This design was run with modified .lib files in place of the original ASAP7 PDK's. Gate delays, capacitances and power were changed (see the excerpt below), so these are not the results of the original ASAP7. The PDK's .lef, .gds and wire RC files are unchanged.

--- config.mk ---
export PLATFORM = asap7
export DESIGN_NAME = fpu_utils_normalize
export DESIGN_NICKNAME = d
export VERILOG_FILES = /design/src/rtl/fpu_pkg.sv /design/src/rtl/fpu_utils_lzc.sv /design/src/rtl/fpu_utils_normalize.sv
export SDC_FILE = /design/constraint.sdc
export NUM_CORES = 1
export LEC_CHECK = 0
export ABC_AREA = 1
export BC_NLDM_LIB_FILES = /design/modified/asap7sc7p5t_AO_RVT_FF_nldm_211120.lib /design/modified/asap7sc7p5t_INVBUF_RVT_FF_nldm_220122.lib /design/modified/asap7sc7p5t_OA_RVT_FF_nldm_211120.lib /design/modified/asap7sc7p5t_SIMPLE_RVT_FF_nldm_211120.lib /design/modified/asap7sc7p5t_SEQ_RVT_FF_nldm_220123.lib
export BUFFER_PORTS_ARGS = -buffer_cell BUFx2_ASAP7_75t_R
export CORE_MARGIN = 2
export CORE_UTILIZATION = 52
export CORNER = BC
export DETAILED_ROUTE_END_ITERATION = 8
export HOLD_SLACK_MARGIN = 3.0
export PLACE_DENSITY = 0.73
export SYNTH_ARGS = -nofsm -noshare
export SYNTH_HDL_FRONTEND = slang
export SYNTH_SLANG_ARGS = --single-unit
--- constraint.sdc ---
# times in ps, capacitances in fF
create_clock -name clk_i -period 570 [get_ports clk_i]
set_clock_uncertainty 15 [all_clocks]
set_input_delay 57 -clock clk_i [delete_from_list [all_inputs] [get_ports clk_i]]
set_output_delay 57 -clock clk_i [all_outputs]
set_load 1 [all_outputs]
--- src/rtl/fpu_pkg.sv ---
// rtl/fpu_pkg.sv - shared FPU types: rounding modes and the normalizer stage-1 request
package fpu_pkg;

  localparam int unsigned EXP_BITS  = 8;
  localparam int unsigned MAN_BITS  = 23;
  localparam int unsigned PRE_WIDTH = 28;

  typedef enum logic [2:0] {
    RNE = 3'd0,
    RTZ = 3'd1,
    RDN = 3'd2,
    RUP = 3'd3,
    RMM = 3'd4
  } roundmode_e;

  // exp holds the candidate normalized exponent; stage 2 zeroes it for subnormals
  typedef struct packed {
    logic                 sign;
    logic [EXP_BITS-1:0]  exp;
    logic [PRE_WIDTH-1:0] mant;
    logic                 sticky;
    roundmode_e           rnd_mode;
    logic                 eff_sub;
  } norm_req_t;

endpackage

--- src/rtl/fpu_utils_lzc.sv ---
// rtl/fpu_utils_lzc.sv - combinational leading-zero counter with all-zero flag
module fpu_utils_lzc #(
  parameter  int unsigned Width = 28,
  localparam int unsigned CntW  = $clog2(Width + 1)
) (
  input  logic [Width-1:0] in_i,
  output logic [CntW-1:0]  cnt_o,
  output logic             zero_o
);

  // Scan upward so the highest set bit wins; all-zero input reports Width
  always_comb begin
    cnt_o = CntW'(Width);
    for (int i = 0; i < Width; i++) begin
      if (in_i[i]) cnt_o = CntW'(Width - 1 - i);
    end
  end

  assign zero_o = ~|in_i;

endmodule

--- src/rtl/fpu_utils_normalize.sv ---
// rtl/fpu_utils_normalize.sv - two-stage normalizer feeding the FPU rounding stage
module fpu_utils_normalize
  import fpu_pkg::*;
#(
  parameter int unsigned ExpBits  = EXP_BITS,
  parameter int unsigned ManBits  = MAN_BITS,
  parameter int unsigned PreWidth = PRE_WIDTH
) (
  input  logic                       clk_i,
  input  logic                       rst_i,
  input  logic                       flush_i,
  input  logic                       in_valid_i,
  output logic                       in_ready_o,
  input  logic                       sign_i,
  input  logic [ExpBits+1:0]         exp_i,
  input  logic [PreWidth-1:0]        mant_i,
  input  logic                       sticky_i,
  input  roundmode_e                 rnd_mode_i,
  input  logic                       eff_sub_i,
  output logic                       out_valid_o,
  input  logic                       out_ready_i,
  output logic [ExpBits+ManBits-1:0] abs_value_o,
  output logic [1:0]                 round_sticky_bits_o,
  output logic                       sign_o,
  output roundmode_e                 rnd_mode_o,
  output logic                       eff_sub_o,
  output logic                       of_before_round_o,
  output logic                       tiny_o
);

  localparam int unsigned ShW = $clog2(PreWidth + 1);
  localparam int unsigned EnW = ExpBits + 3;
  localparam logic signed [EnW-1:0] EnOne = EnW'(1);
  localparam logic signed [EnW-1:0] EnOvf = EnW'((1 << ExpBits) - 1);
  localparam logic signed [EnW-1:0] EnPre = EnW'(PreWidth);

  logic v1_q, v2_q, en1, en2;

  assign en2        = !v2_q || out_ready_i;
  assign en1        = !v1_q || en2;
  assign in_ready_o = en1;

  logic [ShW-1:0]        lz;
  logic                  mant_zero;
  logic signed [EnW-1:0] exp_ext, e_n, rsh;

  fpu_utils_lzc #(.Width(PreWidth)) u_lzc (
    .in_i   (mant_i),
    .cnt_o  (lz),
    .zero_o (mant_zero)
  );

  assign exp_ext = {exp_i[ExpBits+1], exp_i};
  assign e_n     = exp_ext - {{(EnW-ShW){1'b0}}, lz};
  assign rsh     = EnOne - exp_ext;

  norm_req_t      req_d, req_q;
  logic [ShW-1:0] shamt_d, shamt_q;
  logic           shr_d, shr_q, of_d, of_q;

  always_comb begin
    req_d.sign     = sign_i;
    req_d.exp      = ExpBits'(e_n);
    req_d.mant     = mant_i;
    req_d.sticky   = sticky_i;
    req_d.rnd_mode = rnd_mode_i;
    req_d.eff_sub  = eff_sub_i;
    shamt_d        = '0;
    shr_d          = 1'b0;
    of_d           = !mant_zero && (e_n >= EnOvf);
    if (!mant_zero) begin
      if (e_n >= EnOne) begin
        shamt_d = lz;
      end else if (exp_ext >= EnOne) begin
        // Partial normalization: stop where the exponent field reaches 0
        shamt_d = ShW'(exp_ext - EnOne);
      end else begin
        shr_d   = 1'b1;
        shamt_d = (rsh >= EnPre) ? ShW'(PreWidth) : ShW'(rsh);
      end
    end
  end

  always_ff @(posedge clk_i) begin
    if (rst_i) begin
      v1_q    <= 1'b0;
      req_q   <= '0;
      shamt_q <= '0;
      shr_q   <= 1'b0;
      of_q    <= 1'b0;
    end else begin
      if (flush_i)  v1_q <= 1'b0;
      else if (en1) v1_q <= in_valid_i;
      if (en1 && in_valid_i) begin
        req_q   <= req_d;
        shamt_q <= shamt_d;
        shr_q   <= shr_d;
        of_q    <= of_d;
      end
    end
  end

  logic [2*PreWidth-1:0]       wide;
  logic [PreWidth-1:0]         sh;
  logic                        lost;
  logic [ExpBits-1:0]          exp_field;
  logic [ExpBits+ManBits-1:0]  abs_d, abs_q;
  logic [1:0]                  rs_d, rs_q;
  logic                        tiny_d, tiny_q, ovf_q, sign_q, eff_q;
  roundmode_e                  rnd_q;

  // Lower half of wide collects bits pushed out by a right shift
  always_comb begin
    wide = shr_q ? ({req_q.mant, {PreWidth{1'b0}}} >> shamt_q)
                 : {req_q.mant << shamt_q, {PreWidth{1'b0}}};
    sh        = wide[2*PreWidth-1 -: PreWidth];
    lost      = |wide[PreWidth-1:0];
    exp_field = sh[PreWidth-1] ? req_q.exp : '0;
    if (of_q) begin
      abs_d = {ExpBits'((1 << ExpBits) - 2), {ManBits{1'b1}}};
      rs_d  = 2'b11;
    end else begin
      abs_d = {exp_field, sh[PreWidth-2 -: ManBits]};
      rs_d  = {sh[PreWidth-2-ManBits],
               (|sh[PreWidth-3-ManBits:0]) | req_q.sticky | lost};
    end
    tiny_d = (abs_d[ManBits +: ExpBits] == '0);
  end

  always_ff @(posedge clk_i) begin
    if (rst_i) begin
      v2_q   <= 1'b0;
      abs_q  <= '0;
      rs_q   <= '0;
      tiny_q <= 1'b0;
      ovf_q  <= 1'b0;
      sign_q <= 1'b0;
      rnd_q  <= RNE;
      eff_q  <= 1'b0;
    end else begin
      if (flush_i)  v2_q <= 1'b0;
      else if (en2) v2_q <= v1_q;
      if (en2 && v1_q) begin
        abs_q  <= abs_d;
        rs_q   <= rs_d;
        tiny_q <= tiny_d;
        ovf_q  <= of_q;
        sign_q <= req_q.sign;
        rnd_q  <= req_q.rnd_mode;
        eff_q  <= req_q.eff_sub;
      end
    end
  end

  assign out_valid_o         = v2_q;
  assign abs_value_o         = abs_q;
  assign round_sticky_bits_o = rs_q;
  assign tiny_o              = tiny_q;
  assign of_before_round_o   = ovf_q;
  assign sign_o              = sign_q;
  assign rnd_mode_o          = rnd_q;
  assign eff_sub_o           = eff_q;

endmodule

--- asap7_excerpts/config.mk ---
# From asap7/config.mk (excerpt)
# A value set with ?= is a default, which the design's own settings replace.
export DONT_USE_CELLS          = *x1p*_ASAP7* *xp*_ASAP7*
export DONT_USE_CELLS          += SDF* ICG*
export PLACE_DENSITY ?= 0.60
export MIN_ROUTING_LAYER       ?= M2
export MIN_CLK_ROUTING_LAYER   ?= M4
export MAX_ROUTING_LAYER       ?= M7
--- asap7_excerpts/tech.lef ---
# From asap7/lef/asap7_tech_1x_201209.lef (excerpt)
LAYER M1
  TYPE ROUTING ;
  DIRECTION VERTICAL ;
  PITCH 0.036 ;
  WIDTH 0.018 ;
END M1
LAYER M2
  TYPE ROUTING ;
  DIRECTION HORIZONTAL ;
  WIDTH 0.018 ;
  PITCH 0.045 0.036 ;
END M2
LAYER M3
  TYPE ROUTING ;
  DIRECTION VERTICAL ;
  PITCH 0.036 ;
  WIDTH 0.018 ;
END M3
LAYER M4
  TYPE ROUTING ;
  DIRECTION HORIZONTAL ;
  PITCH 0.048 ;
  WIDTH 0.024 ;
END M4
LAYER M5
  TYPE ROUTING ;
  DIRECTION VERTICAL ;
  PITCH 0.048 ;
  WIDTH 0.024 ;
END M5
LAYER M6
  TYPE ROUTING ;
  DIRECTION HORIZONTAL ;
  PITCH 0.064 ;
  WIDTH 0.032 ;
END M6
LAYER M7
  TYPE ROUTING ;
  DIRECTION VERTICAL ;
  PITCH 0.064 ;
  WIDTH 0.032 ;
  TYPE ROUTING ;
  DIRECTION VERTICAL ;
END M7
# From asap7/lef/asap7sc7p5t_28_R_1x_220121a.lef (excerpt)
SITE asap7sc7p5t
  CLASS CORE ;
  SIZE 0.054 BY 0.270 ;
END asap7sc7p5t
--- asap7_excerpts/setRC.tcl ---
# From asap7/setRC.tcl (excerpt)
# Resistance in kohm and capacitance in fF, per um of wire. Final timing uses extracted values instead.
set_layer_rc -layer M2 -resistance 4.62311E-02 -capacitance 1.84542E-01
set_layer_rc -layer M3 -resistance 3.63251E-02 -capacitance 1.53955E-01
set_layer_rc -layer M4 -resistance 2.03083E-02 -capacitance 1.89434E-01
set_layer_rc -layer M5 -resistance 1.93005E-02 -capacitance 1.71593E-01
set_layer_rc -layer M6 -resistance 1.18619E-02 -capacitance 1.76146E-01
set_layer_rc -layer M7 -resistance 1.25311E-02 -capacitance 1.47030E-01
set_wire_rc -signal -resistance 3.23151E-02 -capacitance 1.73323E-01
set_wire_rc -clock -resistance 5.13971E-02 -capacitance 1.44549E-01
--- asap7_excerpts/modified/cells.lib ---
/* modified .lib (not the original values) */
/* Excerpt of the modified library that the flow read. Cells: for some kinds of gate, the type with
   the most total area after synthesis of the first run. Some cells of the worst setup path after
   layout of the first run are included. Some of that path's arcs have their delay table, with only
   the index points near the path's slews and loads. Further tables are examples, with their first
   few index points only. Units and nominal conditions, the same in each file, are given once.
   Everything else is left out. */
/* /design/modified/asap7sc7p5t_AO_RVT_FF_nldm_211120.lib (modified) */
library (asap7sc7p5t_AO_RVT_FF_nldm_211120) {
  delay_model : table_lookup;
  capacitive_load_unit (1,ff);
  leakage_power_unit : "1pW";
  time_unit : "1ps";
  voltage_unit : "1V";
  input_threshold_pct_fall : 50;
  input_threshold_pct_rise : 50;
  nom_voltage : 0.77;
  output_threshold_pct_fall : 50;
  output_threshold_pct_rise : 50;
  slew_lower_threshold_pct_fall : 10;
  slew_lower_threshold_pct_rise : 10;
  slew_upper_threshold_pct_fall : 90;
  slew_upper_threshold_pct_rise : 90;
  lu_table_template (delay_template_7x7_x1) {
    variable_1 : input_net_transition;
    variable_2 : total_output_net_capacitance;
  }
  power_lut_template (power_template_7x7_x1) {
    variable_1 : input_transition_time;
    variable_2 : total_output_net_capacitance;
  }
  cell (AO21x1_ASAP7_75t_R) {
    area : 0.08748;
    leakage_power () {
      value : 36.9068;
    }
    pin (Y) {
      direction : output;
      function : "(A1 * A2) + (B)";
      internal_power () {
        related_pin : "B";
        when : "(!A1 * !A2)";
        rise_power (power_template_7x7_x1) {
          index_1 ("5, 10, 20");
          index_2 ("0.72, 1.44, 2.88");
          values ( \
            "0.115844, 0.121293, 0.12602", \
            "0.110281, 0.114766, 0.119658", \
            "0.107024, 0.111089, 0.116256" \
          );
        }
      }
    }
    pin (A1) {
      direction : input;
      capacitance : 0.79981;
    }
    pin (A2) {
      direction : input;
      capacitance : 0.818083;
    }
    pin (B) {
      direction : input;
      capacitance : 0.818457;
    }
  }
  cell (AOI21x1_ASAP7_75t_R) {
    area : 0.11664;
    pin (Y) {
      direction : output;
      function : "(!A1 * !B) + (!A2 * !B)";
      timing () {
        related_pin : "A2";
        timing_sense : negative_unate;
        timing_type : combinational;
        cell_fall (delay_template_7x7_x1) {
          index_1 ("5, 10, 20");
          index_2 ("0.72, 1.44, 2.88, 5.76, 11.52, 23.04");
          values ( \
            "5.19719, 6.48253, 8.98975, 13.9571, 23.8327, 43.5575", \
            "5.95905, 7.32079, 9.84941, 14.8164, 24.689, 44.4117", \
            "7.10102, 8.64033, 11.4448, 16.5698, 26.4535, 46.1939" \
          );
        }
      }
    }
    pin (A1) {
      direction : input;
      capacitance : 1.59933;
    }
    pin (A2) {
      direction : input;
      capacitance : 1.4058;
    }
    pin (B) {
      direction : input;
      capacitance : 1.60169;
    }
  }
}
/* /design/modified/asap7sc7p5t_INVBUF_RVT_FF_nldm_220122.lib (modified) */
library (asap7sc7p5t_INVBUF_RVT_FF_nldm_211120) {
  lu_table_template (delay_template_7x7_x1) {
    variable_1 : input_net_transition;
    variable_2 : total_output_net_capacitance;
  }
  cell (BUFx2_ASAP7_75t_R) {
    area : 0.0729;
    leakage_power () {
      value : 31.3123;
    }
    pin (Y) {
      direction : output;
      function : "A";
      timing () {
        related_pin : "A";
        timing_sense : positive_unate;
        timing_type : combinational;
        cell_fall (delay_template_7x7_x1) {
          index_1 ("5, 10, 20");
          index_2 ("2.88, 5.76, 11.52");
          values ( \
            "13.5768, 16.8963, 22.9358", \
            "15.0032, 18.2972, 24.3349", \
            "17.7301, 21.0264, 27.0274" \
          );
        }
      }
    }
    pin (A) {
      direction : input;
      capacitance : 0.55396;
    }
  }
  cell (INVx1_ASAP7_75t_R) {
    area : 0.04374;
    leakage_power () {
      value : 15.0035;
    }
    pin (Y) {
      direction : output;
      function : "!A";
      timing () {
        related_pin : "A";
        timing_sense : negative_unate;
        timing_type : combinational;
        cell_rise (delay_template_7x7_x1) {
          index_1 ("5, 10, 20");
          index_2 ("0.72, 1.44, 2.88");
          values ( \
            "6.58952, 9.09509, 14.0014", \
            "8.46473, 11.2287, 16.1129", \
            "11.1185, 14.7899, 20.5751" \
          );
        }
      }
    }
    pin (A) {
      direction : input;
      capacitance : 0.793111;
    }
  }
}
/* /design/modified/asap7sc7p5t_OA_RVT_FF_nldm_211120.lib (modified) */
library (asap7sc7p5t_OA_RVT_FF_nldm_211120) {
  lu_table_template (delay_template_7x7_x1) {
    variable_1 : input_net_transition;
    variable_2 : total_output_net_capacitance;
  }
  cell (OA21x2_ASAP7_75t_R) {
    area : 0.10206;
    leakage_power () {
      value : 71.0358;
    }
    pin (Y) {
      direction : output;
      function : "(A1 * B) + (A2 * B)";
    }
    pin (A1) {
      direction : input;
      capacitance : 0.742028;
    }
    pin (A2) {
      direction : input;
      capacitance : 0.778188;
    }
    pin (B) {
      direction : input;
      capacitance : 0.763585;
    }
  }
  cell (OAI21x1_ASAP7_75t_R) {
    area : 0.11664;
    pin (Y) {
      direction : output;
      function : "(!A1 * !A2) + (!B)";
      timing () {
        related_pin : "A2";
        timing_sense : negative_unate;
        timing_type : combinational;
        cell_rise (delay_template_7x7_x1) {
          index_1 ("10, 20, 40");
          index_2 ("0.72, 1.44, 2.88");
          values ( \
            "8.97288, 10.9155, 14.6998", \
            "10.8347, 13.0538, 17.145", \
            "13.535, 16.2447, 20.985" \
          );
        }
      }
    }
    pin (A1) {
      direction : input;
      capacitance : 1.48705;
    }
    pin (A2) {
      direction : input;
      capacitance : 1.2947;
    }
    pin (B) {
      direction : input;
      capacitance : 1.65467;
    }
  }
}
/* /design/modified/asap7sc7p5t_SIMPLE_RVT_FF_nldm_211120.lib (modified) */
library (asap7sc7p5t_SIMPLE_RVT_FF_nldm_250407) {
  lu_table_template (delay_template_7x7) {
    variable_1 : input_net_transition;
    variable_2 : total_output_net_capacitance;
  }
  power_lut_template (power_template_7x7) {
    variable_1 : input_transition_time;
    variable_2 : total_output_net_capacitance;
  }
  cell (AND2x2_ASAP7_75t_R) {
    area : 0.08748;
    cell_leakage_power : 53.9198;
    leakage_power () {
      value : 53.9198;
    }
    pin (Y) {
      direction : output;
      function : "(A * B)";
      timing () {
        related_pin : "A";
        timing_sense : positive_unate;
        timing_type : combinational;
        cell_fall (delay_template_7x7) {
          index_1 ("10, 20, 40");
          index_2 ("1.44, 2.88");
          values ( \
            "16.6547, 18.9336", \
            "20.0139, 22.2938", \
            "25.3324, 27.713" \
          );
        }
      }
    }
    pin (A) {
      direction : input;
      capacitance : 0.508974;
    }
    pin (B) {
      direction : input;
      capacitance : 0.51931;
    }
  }
  cell (FAx1_ASAP7_75t_R) {
    area : 0.20412;
    cell_leakage_power : 74.1693;
    leakage_power () {
      value : 74.1693;
    }
    pin (CON) {
      direction : output;
      function : "(!A * !B) + (!A * !CI) + (!B * !CI)";
      timing () {
        related_pin : "A";
        timing_sense : negative_unate;
        timing_type : combinational;
        cell_rise (delay_template_7x7) {
          index_1 ("5, 10, 20");
          index_2 ("0.72, 1.44");
          values ( \
            "17.5576, 22.2825", \
            "19.2505, 23.9913", \
            "22.3473, 27.0877" \
          );
        }
      }
    }
    pin (SN) {
      direction : output;
      function : "(A * B * !CI) + (A * !B * CI) + (!A * B * CI) + (!A * !B * !CI)";
    }
    pin (A) {
      direction : input;
      capacitance : 1.90025;
    }
    pin (B) {
      direction : input;
      capacitance : 2.08504;
    }
    pin (CI) {
      direction : input;
      capacitance : 1.5357;
    }
  }
  cell (NAND2x1_ASAP7_75t_R) {
    area : 0.08748;
    cell_leakage_power : 27.7487;
    leakage_power () {
      value : 27.7487;
    }
    pin (Y) {
      direction : output;
      function : "(!A) + (!B)";
      timing () {
        related_pin : "B";
        timing_sense : negative_unate;
        timing_type : combinational;
        cell_fall (delay_template_7x7) {
          index_1 ("5, 10, 20");
          index_2 ("0.72, 1.44, 2.88");
          values ( \
            "6.14634, 7.99766, 11.5758", \
            "7.51967, 9.73669, 13.3903", \
            "9.10703, 12.05, 16.7268" \
          );
        }
      }
    }
    pin (A) {
      direction : input;
      capacitance : 1.31636;
    }
    pin (B) {
      direction : input;
      capacitance : 1.31827;
    }
  }
  cell (NOR2x1_ASAP7_75t_R) {
    area : 0.08748;
    cell_leakage_power : 22.4777;
    leakage_power () {
      value : 22.4777;
    }
    pin (Y) {
      direction : output;
      function : "(!A * !B)";
      timing () {
        related_pin : "A";
        timing_sense : negative_unate;
        timing_type : combinational;
        cell_rise (delay_template_7x7) {
          index_1 ("5, 10, 20, 40");
          index_2 ("0.72, 1.44, 2.88");
          values ( \
            "6.93307, 8.86336, 12.6387", \
            "8.1784, 10.1703, 13.9646", \
            "9.78279, 12.1577, 16.3737", \
            "11.9389, 14.861, 19.9051" \
          );
        }
      }
      internal_power () {
        related_pin : "B";
        rise_power (power_template_7x7) {
          index_1 ("5, 10");
          index_2 ("0.72, 1.44, 2.88");
          values ( \
            "0.454566, 0.465071, 0.47352", \
            "0.442886, 0.451598, 0.463079" \
          );
        }
      }
    }
    pin (A) {
      direction : input;
      capacitance : 1.25286;
    }
    pin (B) {
      direction : input;
      capacitance : 1.26982;
    }
  }
  cell (OR2x2_ASAP7_75t_R) {
    area : 0.08748;
    cell_leakage_power : 54.4675;
    leakage_power () {
      value : 54.4675;
    }
    pin (Y) {
      direction : output;
      function : "(A) + (B)";
    }
    pin (A) {
      direction : input;
      capacitance : 0.597084;
    }
    pin (B) {
      direction : input;
      capacitance : 0.594924;
    }
  }
  cell (OR3x1_ASAP7_75t_R) {
    area : 0.08748;
    pin (Y) {
      direction : output;
      function : "(A) + (B) + (C)";
      timing () {
        related_pin : "A";
        timing_sense : positive_unate;
        timing_type : combinational;
        cell_fall (delay_template_7x7) {
          index_1 ("5, 10, 20");
          index_2 ("0.72, 1.44");
          values ( \
            "25.1987, 28.7889", \
            "26.9228, 30.4996", \
            "30.9106, 34.4844" \
          );
        }
      }
    }
    pin (A) {
      direction : input;
      capacitance : 0.679843;
    }
    pin (B) {
      direction : input;
      capacitance : 0.637714;
    }
    pin (C) {
      direction : input;
      capacitance : 0.672119;
    }
  }
  cell (XOR2x2_ASAP7_75t_R) {
    area : 0.16038;
    cell_leakage_power : 69.3968;
    leakage_power () {
      value : 69.3968;
    }
    pin (Y) {
      direction : output;
      function : "(A * !B) + (!A * B)";
      timing () {
        related_pin : "A";
        timing_sense : non_unate;
        timing_type : combinational;
        cell_rise (delay_template_7x7) {
          index_1 ("5, 10");
          index_2 ("1.44, 2.88, 5.76");
          values ( \
            "22.7668, 25.3148, 29.6522", \
            "24.2129, 26.765, 31.1016" \
          );
        }
      }
    }
    pin (A) {
      direction : input;
      capacitance : 0.936076;
    }
    pin (B) {
      direction : input;
      capacitance : 1.01684;
    }
  }
}
/* /design/modified/asap7sc7p5t_SEQ_RVT_FF_nldm_220123.lib (modified) */
library (asap7sc7p5t_SEQ_RVT_FF_nldm_220123) {
  lu_table_template (delay_template_7x7) {
    variable_1 : input_net_transition;
    variable_2 : total_output_net_capacitance;
  }
  power_lut_template (passive_power_template_7x1) {
    variable_1 : input_transition_time;
  }
  cell (DFFHQNx1_ASAP7_75t_R) {
    area : 0.2916;
    leakage_power () {
      value : 57.2652;
    }
    pin (QN) {
      direction : output;
      function : "IQN";
      timing () {
        related_pin : "CLK";
        timing_sense : non_unate;
        timing_type : rising_edge;
        cell_rise (delay_template_7x7) {
          index_1 ("5, 10");
          index_2 ("0.72, 1.44, 2.88");
          values ( \
            "45.5691, 50.0664, 57.4194", \
            "47.6925, 52.1361, 59.4975" \
          );
        }
      }
    }
    pin (CLK) {
      direction : input;
      capacitance : 0.579431;
      internal_power () {
        when : "(!D * !QN)";
        fall_power (passive_power_template_7x1) {
          index_1 ("5, 10");
          values ( \
            "0.649645, 0.644401" \
          );
        }
      }
    }
    pin (D) {
      direction : input;
      capacitance : 0.689698;
    }
    ff (IQN,IQNN) {
      clocked_on : "CLK";
      next_state : "!D";
    }
  }
}
Results with the modified .lib:
# Cells and area after synthesis of the first run, for the excerpt's cell types
# cell count area_um2
set synth_cells_by_type {}
lappend synth_cells_by_type {DFFHQNx1 91 26.536}
lappend synth_cells_by_type {AO21x1 200 17.496}
lappend synth_cells_by_type {NOR2x1 128 11.197}
lappend synth_cells_by_type {OA21x2 89 9.083}
lappend synth_cells_by_type {AND2x2 82 7.173}
lappend synth_cells_by_type {AOI21x1 60 6.998}
lappend synth_cells_by_type {INVx1 147 6.430}
lappend synth_cells_by_type {BUFx2 73 5.322}
lappend synth_cells_by_type {NAND2x1 38 3.324}
lappend synth_cells_by_type {OAI21x1 23 2.683}
lappend synth_cells_by_type {XOR2x2 9 1.443}
lappend synth_cells_by_type {OR2x2 8 0.700}
lappend synth_cells_by_type {FAx1 1 0.204}
lappend synth_cells_by_type {OR3x1 1 0.087}
lappend synth_cells_by_type {{types not in the excerpt (26)} 140 17.875}
lappend synth_cells_by_type {total 1090 116.553}

# Slew, load and delay along the final worst setup path of the first run
# Loads are pin plus wire capacitance. Wire resistance can move a delay away from a plain table lookup.
dict set report layout_launch {
  path_type {input port to flip-flop}
  input_arrival_ps 57.0
}
# cell arc edge_in_out input_wire_delay_ps input_transition_ps fanout load_fF arc_delay_ps t_out_ps
set layout_arcs {}
lappend layout_arcs {BUFx2 {A to Y} {fall to fall} 0.0 0.1 3 3.05 12.3 69.4}
lappend layout_arcs {INVx1 {A to Y} {fall to rise} 0.2 9.6 1 1.57 11.4 81.0}
lappend layout_arcs {AOI21x1 {A2 to Y} {rise to fall} 0.1 15.3 1 1.42 7.9 89.0}
lappend layout_arcs {OAI21x1 {A2 to Y} {fall to rise} 0.1 10.6 1 1.55 11.3 100.5}
lappend layout_arcs {AOI21x1 {A2 to Y} {rise to fall} 0.1 16.6 1 1.35 8.0 108.6}
lappend layout_arcs {OAI21x1 {A2 to Y} {fall to rise} 0.1 10.9 1 1.46 11.1 119.8}
lappend layout_arcs {AOI21x1 {A2 to Y} {rise to fall} 0.1 15.6 1 1.39 7.9 127.9}
lappend layout_arcs {OAI21x1 {A2 to Y} {fall to rise} 0.2 11.2 1 1.73 11.9 139.9}
lappend layout_arcs {AOI21x1 {A2 to Y} {rise to fall} 0.2 17.4 1 1.46 8.3 148.4}
lappend layout_arcs {OAI21x1 {A2 to Y} {fall to rise} 0.1 11.3 1 1.61 11.6 160.1}
lappend layout_arcs {AOI21x1 {A2 to Y} {rise to fall} 0.2 16.2 1 1.34 7.9 168.2}
lappend layout_arcs {OAI21x1 {A2 to Y} {fall to rise} 0.1 10.8 1 1.60 11.5 179.7}
lappend layout_arcs {{[... 9 more ...]} n/a n/a n/a n/a n/a n/a n/a n/a}
lappend layout_arcs {OR3x1 {A to Y} {fall to fall} 0.1 13.5 1 0.58 27.6 348.6}
lappend layout_arcs {AND2x2 {A to Y} {fall to fall} 0.0 10.8 2 2.18 18.1 366.7}
lappend layout_arcs {INVx2 {A to Y} {fall to rise} 0.1 9.2 2 2.37 9.5 376.3}
lappend layout_arcs {AND3x1 {A to Y} {rise to rise} 0.1 12.2 1 1.57 21.0 397.4}
lappend layout_arcs {NAND2x1 {B to Y} {rise to fall} 0.2 14.5 1 1.50 10.9 408.5}
lappend layout_arcs {NOR2x1 {A to Y} {fall to rise} 0.2 14.8 1 1.84 12.2 420.8}
lappend layout_arcs {OAI21x1 {B to Y} {rise to fall} 0.2 16.3 1 2.66 13.8 434.8}
lappend layout_arcs {NOR2x2 {B to Y} {fall to rise} 0.2 19.3 2 2.64 11.5 446.5}
lappend layout_arcs {AOI21x1 {A2 to Y} {rise to fall} 0.2 14.6 5 7.55 18.5 465.1}
lappend layout_arcs {AOI21x1 {A2 to Y} {fall to rise} 0.5 38.8 1 1.80 14.4 480.0}
lappend layout_arcs {AOI21x1 {A1 to Y} {rise to fall} 0.2 22.5 1 2.60 12.8 493.0}
lappend layout_arcs {NOR2x2 {B to Y} {fall to rise} 0.2 17.0 1 0.78 7.6 500.8}
dict set report layout_capture {
  t_arrival_ps 500.9
  required_time_ps 584.5
  path_slack_ps 83.6
}

Results with the modified .lib:
==> results of run 1 <==
worst paths after layout:
| kind | start | end | slack, ps | depth (start not counted) |
|---|---|---|---|---|
| max | mant_i[1] | shamt_q[4] | 84 | 33 |
| min | mant_i[1] | req_q[6] | 6 | 2 |
| max reg2reg | shamt_q[0] | tiny_o | 159 | 14 |
| min reg2reg | rnd_mode_o[2] | rnd_mode_o[2] | 33 | 1 |
final cells by class:
type,instances,area share [%]
Multi-Input combinational cell,769,62.3
Clock buffer,9,0.741
Inverter,152,5.48
Tap cell,108,2.54
Clock inverter,7,1.30
Sequential cell,91,21.5
Timing Repair Buffer,102,6.18
cells by family after synthesis:
group                    share of synthesized area, %
AO/OA/AOI/OAI                                    40.0
AND/OR/NAND/NOR                                  24.6
buffers and inverters                            10.9
flip-flops                                       22.8
XOR/XNOR                                         1.39
adder cells (fa/ha/maj)                         0.288
per-layer routing:
metal,routed length [um],track usage [%],vias to the layer above,part of all wire [%]
M1,-,-,3718,-
M2,1090,21.3,4771,43
M4,240,1.93,63,9.6
M3,1110,15.0,530,44
M6,0,0,0,0
M5,61,1.83,0,2.4
M7,0,0,-,0
per-stage QoR:
step	hold slack (ps)	cell area, um2
3_3_place_gp	32.1	121
2_1_floorplan	30.3	117
5_1_grt	3.30	124
6_report	6.07	124
3_5_place_dp	32.3	121
4_1_cts	4.81	124
layout by cell type (no fill, tap or decap), types with 2 or more instances in the layout:
cell type and instances:
NOR3x1 2, BUFx4 9, AO32x1 2, DFFHQNx1 87, OAI21x1 23, OA221x2 2, BUFx2 90, NOR2x1 128
INVx2 10, AOI21x1 60, OA21x2 89, AND5x1 4, AOI211x1 3, AO21x2 3, AND4x1 4, AO221x1 17
DFFHQNx2 3, AND2x4 3, INVx5 3, AOI221x1 9, OA211x2 36, AND3x1 23, NAND2x1 38, NOR2x2 10
OR5x1 4, XOR2x2 9, BUFx3 11, CKINVDCx5p33 2, INVx1 142, OR2x2 8, AND2x2 82, AO21x1 200
power groups by stage:
stage               sequential [uW]  clock (uW)  combinational (uW)
floorplan                       246           0                 260
global placement                250           0                 295
detailed placement              250           0                 296
CTS                             242         149                 296
global route                    242         156                 310
finish                          242         147                 297
sequential cells by signal, summed over array words and instances, names as in the netlist:
signal               flops
abs_value_o             31
eff_sub_o                1
of_before_round_o        1
of_q                     1
out_valid_o              1
req_q                   42
rnd_mode_o               3
round_sticky_bits_o      2
shamt_q                  5
shr_q                    1
sign_o                   1
tiny_o                   1
v1_q                     1
==> impl_metrics.ini, run 1 <==
[status]
status = finished clean

[floorplan]
fp.dieW_um = 19.0
rows = 54
fp.dieH_um = 19.0
core_um2 = 217
io_pins = 91
die-area_um2 = 360
initial_core_util_pct = 53.6

[critical_path]
cp.arrival_ps = 501
path_class = in -> reg
cpMaxStageDelayCell = OR3x1
worstSetupStartpointType = primary input
cp_slowest_stage_delay_ps = 28
cp.buffers_inverters = 5
cp_common_cell = AOI21x1
critPathMaxFanout = 5
endpoint_kind = flop
cpLargestDelayFamily = compound AO/OA/AOI/OAI gates
crit_required_ps = 584

[clocking]
cts-resized-gates = 0
clock_sinks = 91
h-tree-depth = 3
cts_tree = done
clk_pin_slew_ps = 23
cts-root-buf = BUFx4
cts_setup_buffers = 0
cts-buffers-inserted = 9
clk_latency_ps = 45
cts_hold_buf = 0
clk_path_buf_depth = 2

[grt]
grt_pass1_vias = 7821
grt_pass1_wl_um = 3960
grt_max_degree = 65
track_usage_pct = 8.22
grt_overflow = 0

[yosys]
synth_common_cells = AO21x1 (200), INVx1 (147), NOR2x1 (128)
yosysTopAreaCell = DFFHQNx1
syn_area_per_cell_um2 = 0.107
ys_ff_latch = 91
async_flop_share_pct = 0
synth_cells = 1090
syn_nets = 1140
netlist_area_um2 = 117
synth_top_area_share_pct = 22.8
synth_most_common_cell = AO21x1
synth_cell_types = 40
synth_ff_type = DFFHQNx1
synthTopCellsByArea = DFFHQNx1 (23%), AO21x1 (15%), NOR2x1 (9.6%), OA21x2 (7.8%), AND2x2 (6.2%)
yosys_warnings = 1
ys_seq_area_share_pct = 22.8

[drt]
totalWireLength_um = 2500
detail_route.iter0.violations = 255
via_count = 9082
firstDrtPassIters = 4
wl_per_cell_um = 2.02
drc = 0
final_antenna_net_count = 0
drt-vias-per-instance = 7.34

[place]
gp_congestion = 0.622
numPortBuffers = 90
dp_slack_ps = 37.3
dp.cells = 1222
hpwl_um = 2040

[power_and_ir_drop]
vdd_drop_max_mv = 1.46
combPwrFrac_pct = 43.3
power.density_nw_per_um2 = 5530
p_sw_share_pct = 44.4
clock_power_share_pct = 21.5
power.leakage_uw = 0.0359
total_power_uw = 686
pwr-share-seq_pct = 35.2
p_sw_uw = 305
p_int_uw = 381

[timing]
hold_violations = 0
rsz0062_at_grt = no
setup_viol = 0
min_period_ps = 486
fmax_mhz = 2060
finalMaxSlewViolations = 0
period_share_pct = 85.3
max-slew-margin-rel_pct = 36.5
fin_ws_ps = 83.6
worst_pin_slew_ps = 203
fin_tns_setup_ps = 0

[cells_and_area]
nets = 1175
diodes = 0
final_core_util_pct = 57.1
area_growth_syn_to_layout_pct = 6.40
regArea_um2 = 26.6
fin_cells = 1238
multi_input_area_um2 = 77.3
drive_above_1_share_pct = 33.5
nFillCells = 1282

[run]
drv_cap = 0

[hold_path]
min_path_type = in -> reg
Power figures use the tool's default switching activity.
==> run 2, diff against run 1 <==
==> constraint.sdc (replaced) <==
# times in ps, capacitances in fF
create_clock -name clk_i -period 570 [get_ports clk_i]
set_clock_uncertainty 15 [all_clocks]
set_input_delay 28.5 -clock clk_i [delete_from_list [all_inputs] [get_ports clk_i]]
set_output_delay 28.5 -clock clk_i [all_outputs]
set_load 1 [all_outputs]
Results with the modified .lib:
==> run 2 against run 1 <==
Compared with the run above:
- critical path depth rose by 1
- combinational power increased by 4%
- wire length up 4.3%
- non-clock buffer count up 109
- power increased by 1.3%
- worst hold slack better by 0.46 ps
- global-route usage is 0.27 points higher
- sequential share of layout area fell by 1.3 points
- clock power shrank 3%
- final cell count rose by 8.8%
- critical path type unchanged
- highest routed layer unchanged
==> impl_metrics.ini, run 2 (same netlist as run 1, synthesis figures left out) <==
[status]
status = finished clean

[critical_path]
critPathMaxFanout = 5
cp.buffers_inverters = 6
endpoint_kind = flop
reg2reg_slack_ps = 144
worstReg2RegEnd = tiny_o
crit_required_ps = 584
cp_slowest_stage_delay_ps = 27
r2r-start = shamt_q[0]
cpMaxStageDelayCell = OR3x1
worstSetupStartpointType = primary input
cp_common_cell = AOI21x1
cpLargestDelayFamily = compound AO/OA/AOI/OAI gates
path_class = in -> reg
cp.arrival_ps = 482
r2r_cells = 13

[floorplan]
die-area_um2 = 360
rows = 54
initial_core_util_pct = 53.6
io_pins = 91
fp.dieW_um = 19.0
fp.dieH_um = 19.0
core_um2 = 217

[power_and_ir_drop]
power.density_nw_per_um2 = 5270
power.leakage_uw = 0.0376
vdd_drop_max_mv = 1.60

[drt]
detail_route.iter0.violations = 302
totalWireLength_um = 2610
drt-vias-per-instance = 7.10
via_count = 9558
drc = 0
firstDrtPassIters = 4
final_antenna_net_count = 0
wl_per_cell_um = 1.94

[hold_path]
hp-start = mant_i[26]
min_path_type = in -> reg
min_delay_worst_endpoint = req_q[31]
holdPathStages = 5

[timing]
rsz0062_at_grt = no
min_period_ps = 468
period_share_pct = 82.0
hold_violations = 0
fin_tns_setup_ps = 0
fmax_mhz = 2140
worst_pin_slew_ps = 201
holdWs_ps = 6.53
setup_viol = 0
finalMaxSlewViolations = 0
max-slew-margin-rel_pct = 37.2

[clocking]
clk_pin_slew_ps = 21
cts-buffers-inserted = 9
cts_setup_buffers = 0
clock_sinks = 91
clk_latency_ps = 46
clk_path_buf_depth = 2
cts_tree = done
h-tree-depth = 3
cts-root-buf = BUFx4
cts_hold_buf = 110
cts-resized-gates = 0

[place]
place_area_um2 = 121
gp_congestion = 0.622
dp.cells = 1221
hpwl_um = 2010
numPortBuffers = 90

[cells_and_area]
design_area_um2 = 132
final_core_util_pct = 60.7
nets = 1284
nFillCells = 1236
drive_above_1_share_pct = 39.3
diodes = 0
regMostFlops = req_q
fin_cells = 1347
final_cell_mix = AO21x1 (200), BUFx2 (200), INVx1 (142)
largest_reg_flops = 42
area_growth_syn_to_layout_pct = 13.2

[grt]
grt_pass1_vias = 8363
track_usage_pct = 8.49
grt_max_degree = 65
grt_pass1_wl_um = 4110
grt_overflow = 0

[run]
drv_cap = 0
==> run 2: worst max-delay path by stage <==
stage,endpoint,depth (start not counted),start
finish,shamt_q[4],34,mant_i[1]
global route,shamt_q[4],34,mant_i[1]
CTS,shamt_q[4],34,mant_i[1]
detailed placement,shamt_q[1],33,mant_i[1]
global placement,shamt_q[3],33,mant_i[1]
floorplan,shamt_q[1],32,mant_i[1]
==> run 2: worst min-delay path, stage by stage <==
cell and delay (ps):
BUFx2 9, BUFx2 13, INVx2 13, AO21x1 15, AOI21x1 5
==> run 2: cell type report <==
cell class	instances	area, um2	area share [%]
flip-flops and latches	91	26.6	20.2
well taps	108	3.15	2.39
multi-input cells	769	77.3	58.6
repair buffers	211	15.6	11.8
inverters	152	6.79	5.15
clock buffers	9	0.919	0.696
clock inverters	7	1.57	1.19
==> run 2: layer usage <==
metal	up-vias	global-route usage [%]	wire, um
M1	3937	-	-
M2	5030	21.5	1100
M3	538	15.6	1190
M7	-	0	0
M5	0	1.96	63
M4	53	2.19	257
M6	0	0	0
==> run 2: per-stage QoR <==
stage               setup slack [ps]  total power [uW]
floorplan                        106               506
global placement                74.1               544
detailed placement              66.8               545
CTS                              107               695
global route                    82.9               718
finish                           102               695
==> run 2: where the power goes <==
part	internal [uW]	switching, uW
Combinational	127	183
Clock	32.9	110
Sequential	229	13.7
Total	389	306
==> run 3, diff against run 2 <==
ABC_AREA = 0   (was 1)
PLACE_DENSITY = 0.76   (was 0.73)
clock period = 395 ps   (was 570 ps; I/O delays follow)
Results with the modified .lib:
==> run 3 against run 2 <==
Compared with the run above:
- via count up 8.9%
- wire length up 12%
- critical path depth down 12
- core utilization up 2.5 points
- flip-flop and latch count unchanged
- worst hold slack worse by 1.3 ps
- global-route usage up 1.2 points
- die area down 1.2%
- clock power up 38%
- setup slack worse by 97 ps
- cell area up 3.3%
==> impl_metrics.ini, run 3 <==
[status]
status = finished clean

[clocking]
clk_path_buf_depth = 2
cts_setup_buffers = 0
cts_tree = done
clk_pin_slew_ps = 22
cts-buffers-inserted = 9
clock_sinks = 91
cts-root-buf = BUFx4
clk_latency_ps = 44
h-tree-depth = 3

[critical_path]
worstSetupEndpoint = shamt_q[3]
critPathMaxFanout = 5
r2r-start = shamt_q[0]
cp.arrival_ps = 407
path_class = in -> reg
cp-startpoint = mant_i[5]
worstReg2RegEnd = round_sticky_bits_o[0]
reg2reg_slack_ps = 28
crit_required_ps = 413
endpoint_kind = flop
r2r_cells = 11
worstSetupStartpointType = primary input

[place]
gp_congestion = 0.623
hpwl_um = 2210
numPortBuffers = 90
dp_slack_ps = -37.0

[floorplan]
core_um2 = 216
fp.dieH_um = 18.9
io_pins = 91
initial_core_util_pct = 53.2
rows = 54
die-area_um2 = 356
fp.dieW_um = 18.9

[yosys]
synth_common_cells = OA211x2 (125), INVx1 (101), DFFHQNx1 (91)
synth_top_area_share_pct = 23.1
synth_ff_type = DFFHQNx1
syn_area_per_cell_um2 = 0.112
synthTopCellsByArea = DFFHQNx1 (23%), OA211x2 (13%), AO21x1 (6.9%), NAND2x1 (6.1%), OA21x2 (5.4%)
netlist_area_um2 = 115
syn_nets = 1079
yosys_warnings = 1
async_flop_share_pct = 0
ys_ff_latch = 91
synth_cells = 1029
synth_most_common_cell = OA211x2
synthXorXnorAreaFrac_pct = 1.41
yosysTopAreaCell = DFFHQNx1
yosys.area_share.simple_pct = 27.3
synth_compound_area_share_pct = 38.6
synth_comb_area_leader = compound AO/OA/AOI/OAI gates
synth_cell_types = 41
ys_seq_area_share_pct = 23.1
synth-adder-area-share_pct = 0.305

[timing]
setup_viol = 0
holdWs_ps = 5.28
worst_pin_slew_ps = 161
hold_violations = 0
max-slew-margin-rel_pct = 49.6
finalMaxSlewViolations = 0
min_period_ps = 389
period_share_pct = 98.5
rsz0062_at_grt = no
fin_ws_ps = 5.77
fmax_mhz = 2570

[grt]
grt_pass1_wl_um = 4640
busiest_layer = M2
grt_pass1_vias = 9180
m3_usage_pct = 19.9
grt_use_m4_pct = 2.61
gr-usage-m2_pct = 22.5
grt_max_degree = 64
track_usage_pct = 9.70
grt_overflow = 0

[cells_and_area]
final_cell_mix = BUFx2 (196), OA211x2 (125), INVx1 (96)
drive_above_1_share_pct = 49.2
area_growth_syn_to_layout_pct = 18.7
largest_reg_flops = 42
nFillCells = 1170
final_common_cell = BUFx2
regMostFlops = req_q
nets = 1287
diodes = 0

[drt]
firstDrtPassIters = 4
detail_route.iter0.violations = 419
via_count = 10400
drt-vias-per-instance = 7.71
final_antenna_net_count = 0
wl_per_cell_um = 2.18
totalWireLength_um = 2940
drc = 0

[power_and_ir_drop]
pwr-share-seq_pct = 35.1
power.density_nw_per_um2 = 7400
vdd_drop_max_mv = 2.71
combPwrFrac_pct = 45.3
p_sw_share_pct = 42.4
clock_power_share_pct = 19.6
p_sw_uw = 428
power.leakage_uw = 0.0417
p_int_uw = 581

[hold_path]
min_path_type = in -> reg

[run]
drv_cap = 0
run 3: changes by cell type in the layout (fill, tap and decap cells not counted), sizes merged, moves of 13 or more:
cell / delta
AND2: -41
AO21: -113
AOI21: -32
BUF: +71
INV: -50
NAND2: +41
NOR2: -83
OA21: -28
OA211: +89
OR2: +45
OR3: +51
OR4: +13
run 3: layer usage:
layer / wire length, um / up-vias
M1: - / 4080
M2: 1070 / 5529
M3: 1470 / 721
M4: 329 / 81
M5: 66 / 0
M6: 0 / 0
M7: 0 / -
run 3: cells by family (layout without fill, tap and decap cells):
logic type,count (synthesis),after routing
simple gates,346,346
buf+inv,185,398
compound gates,395,395
xor+xnor,10,10
fa+ha+maj,2,2
flops,91,91
run 3: layout make-up:
cell class	instances	area, um2	area share [%]
Inverter	101	4.49	3.30
Timing Repair Buffer	281	22.2	16.3
Clock buffer	10	1.02	0.749
Clock inverter	6	1.02	0.749
Sequential cell	91	26.6	19.5
Multi-Input combinational cell	753	77.8	57.1
Tap cell	108	3.15	2.31
run 3: what timing repair did:
action,CTS,global route
hold endpoints to repair,48,0
hold buffers,106,0
endpoints found under the setup margin,0,3
resized for setup,0,1
run 3: metrics by stage:
stage / instance area [um2] / utilization [%] / cells / total power [uW] / setup TNS (ps)
3_3_place_gp: 126 / 58.6 / 1228 / 796 / -157
5_1_grt: 136 / 63.2 / 1350 / 1040 / 0
6_report: 136 / 63.2 / 1350 / 1010 / 0
4_1_cts: 136 / 63.2 / 1350 / 1000 / 0
3_5_place_dp: 126 / 58.6 / 1228 / 798 / -168
2_1_floorplan: 115 / - / 1029 / 722 / -154
run 3: worst min path at each step:
stage | startpoint | end | slack (ps) | cells after the start
after floorplan | flush_i | v1_q | -3 | 1
after global placement | flush_i | v1_q | 9 | 2
after detailed placement | flush_i | v1_q | 10 | 2
after CTS | exp_i[7] | req_q[40] | 4 | 4
after global routing | exp_i[7] | req_q[40] | 3 | 4
final | sticky_i | req_q[4] | 5 | 5
run 3: power by group through the flow:
stage	sequential [uW]	combinational (uW)	clock [uW]
2_1_floorplan	361	361	0
4_1_cts	354	451	200
3_5_place_dp	365	433	0
6_report	354	457	198
3_3_place_gp	365	431	0
5_1_grt	355	473	209
run 3: worst max-delay path: stages:
cell and delay (ps):
BUFx2 9, BUFx2 13, BUFx2 12, BUFx3 12, NOR2x1 10, AOI22x1 8
OA21x2 14, AO21x1 13, AO21x2 17, AOI21x1 11, INVx2 11, FAx1 31
INVx1 19, OAI22x1 12, OA21x2 19, XOR2x2 19, OR5x1 45, OR4x1 43
AND4x2 21, BUFx3 18, NAND2x1 10, AO32x1 16
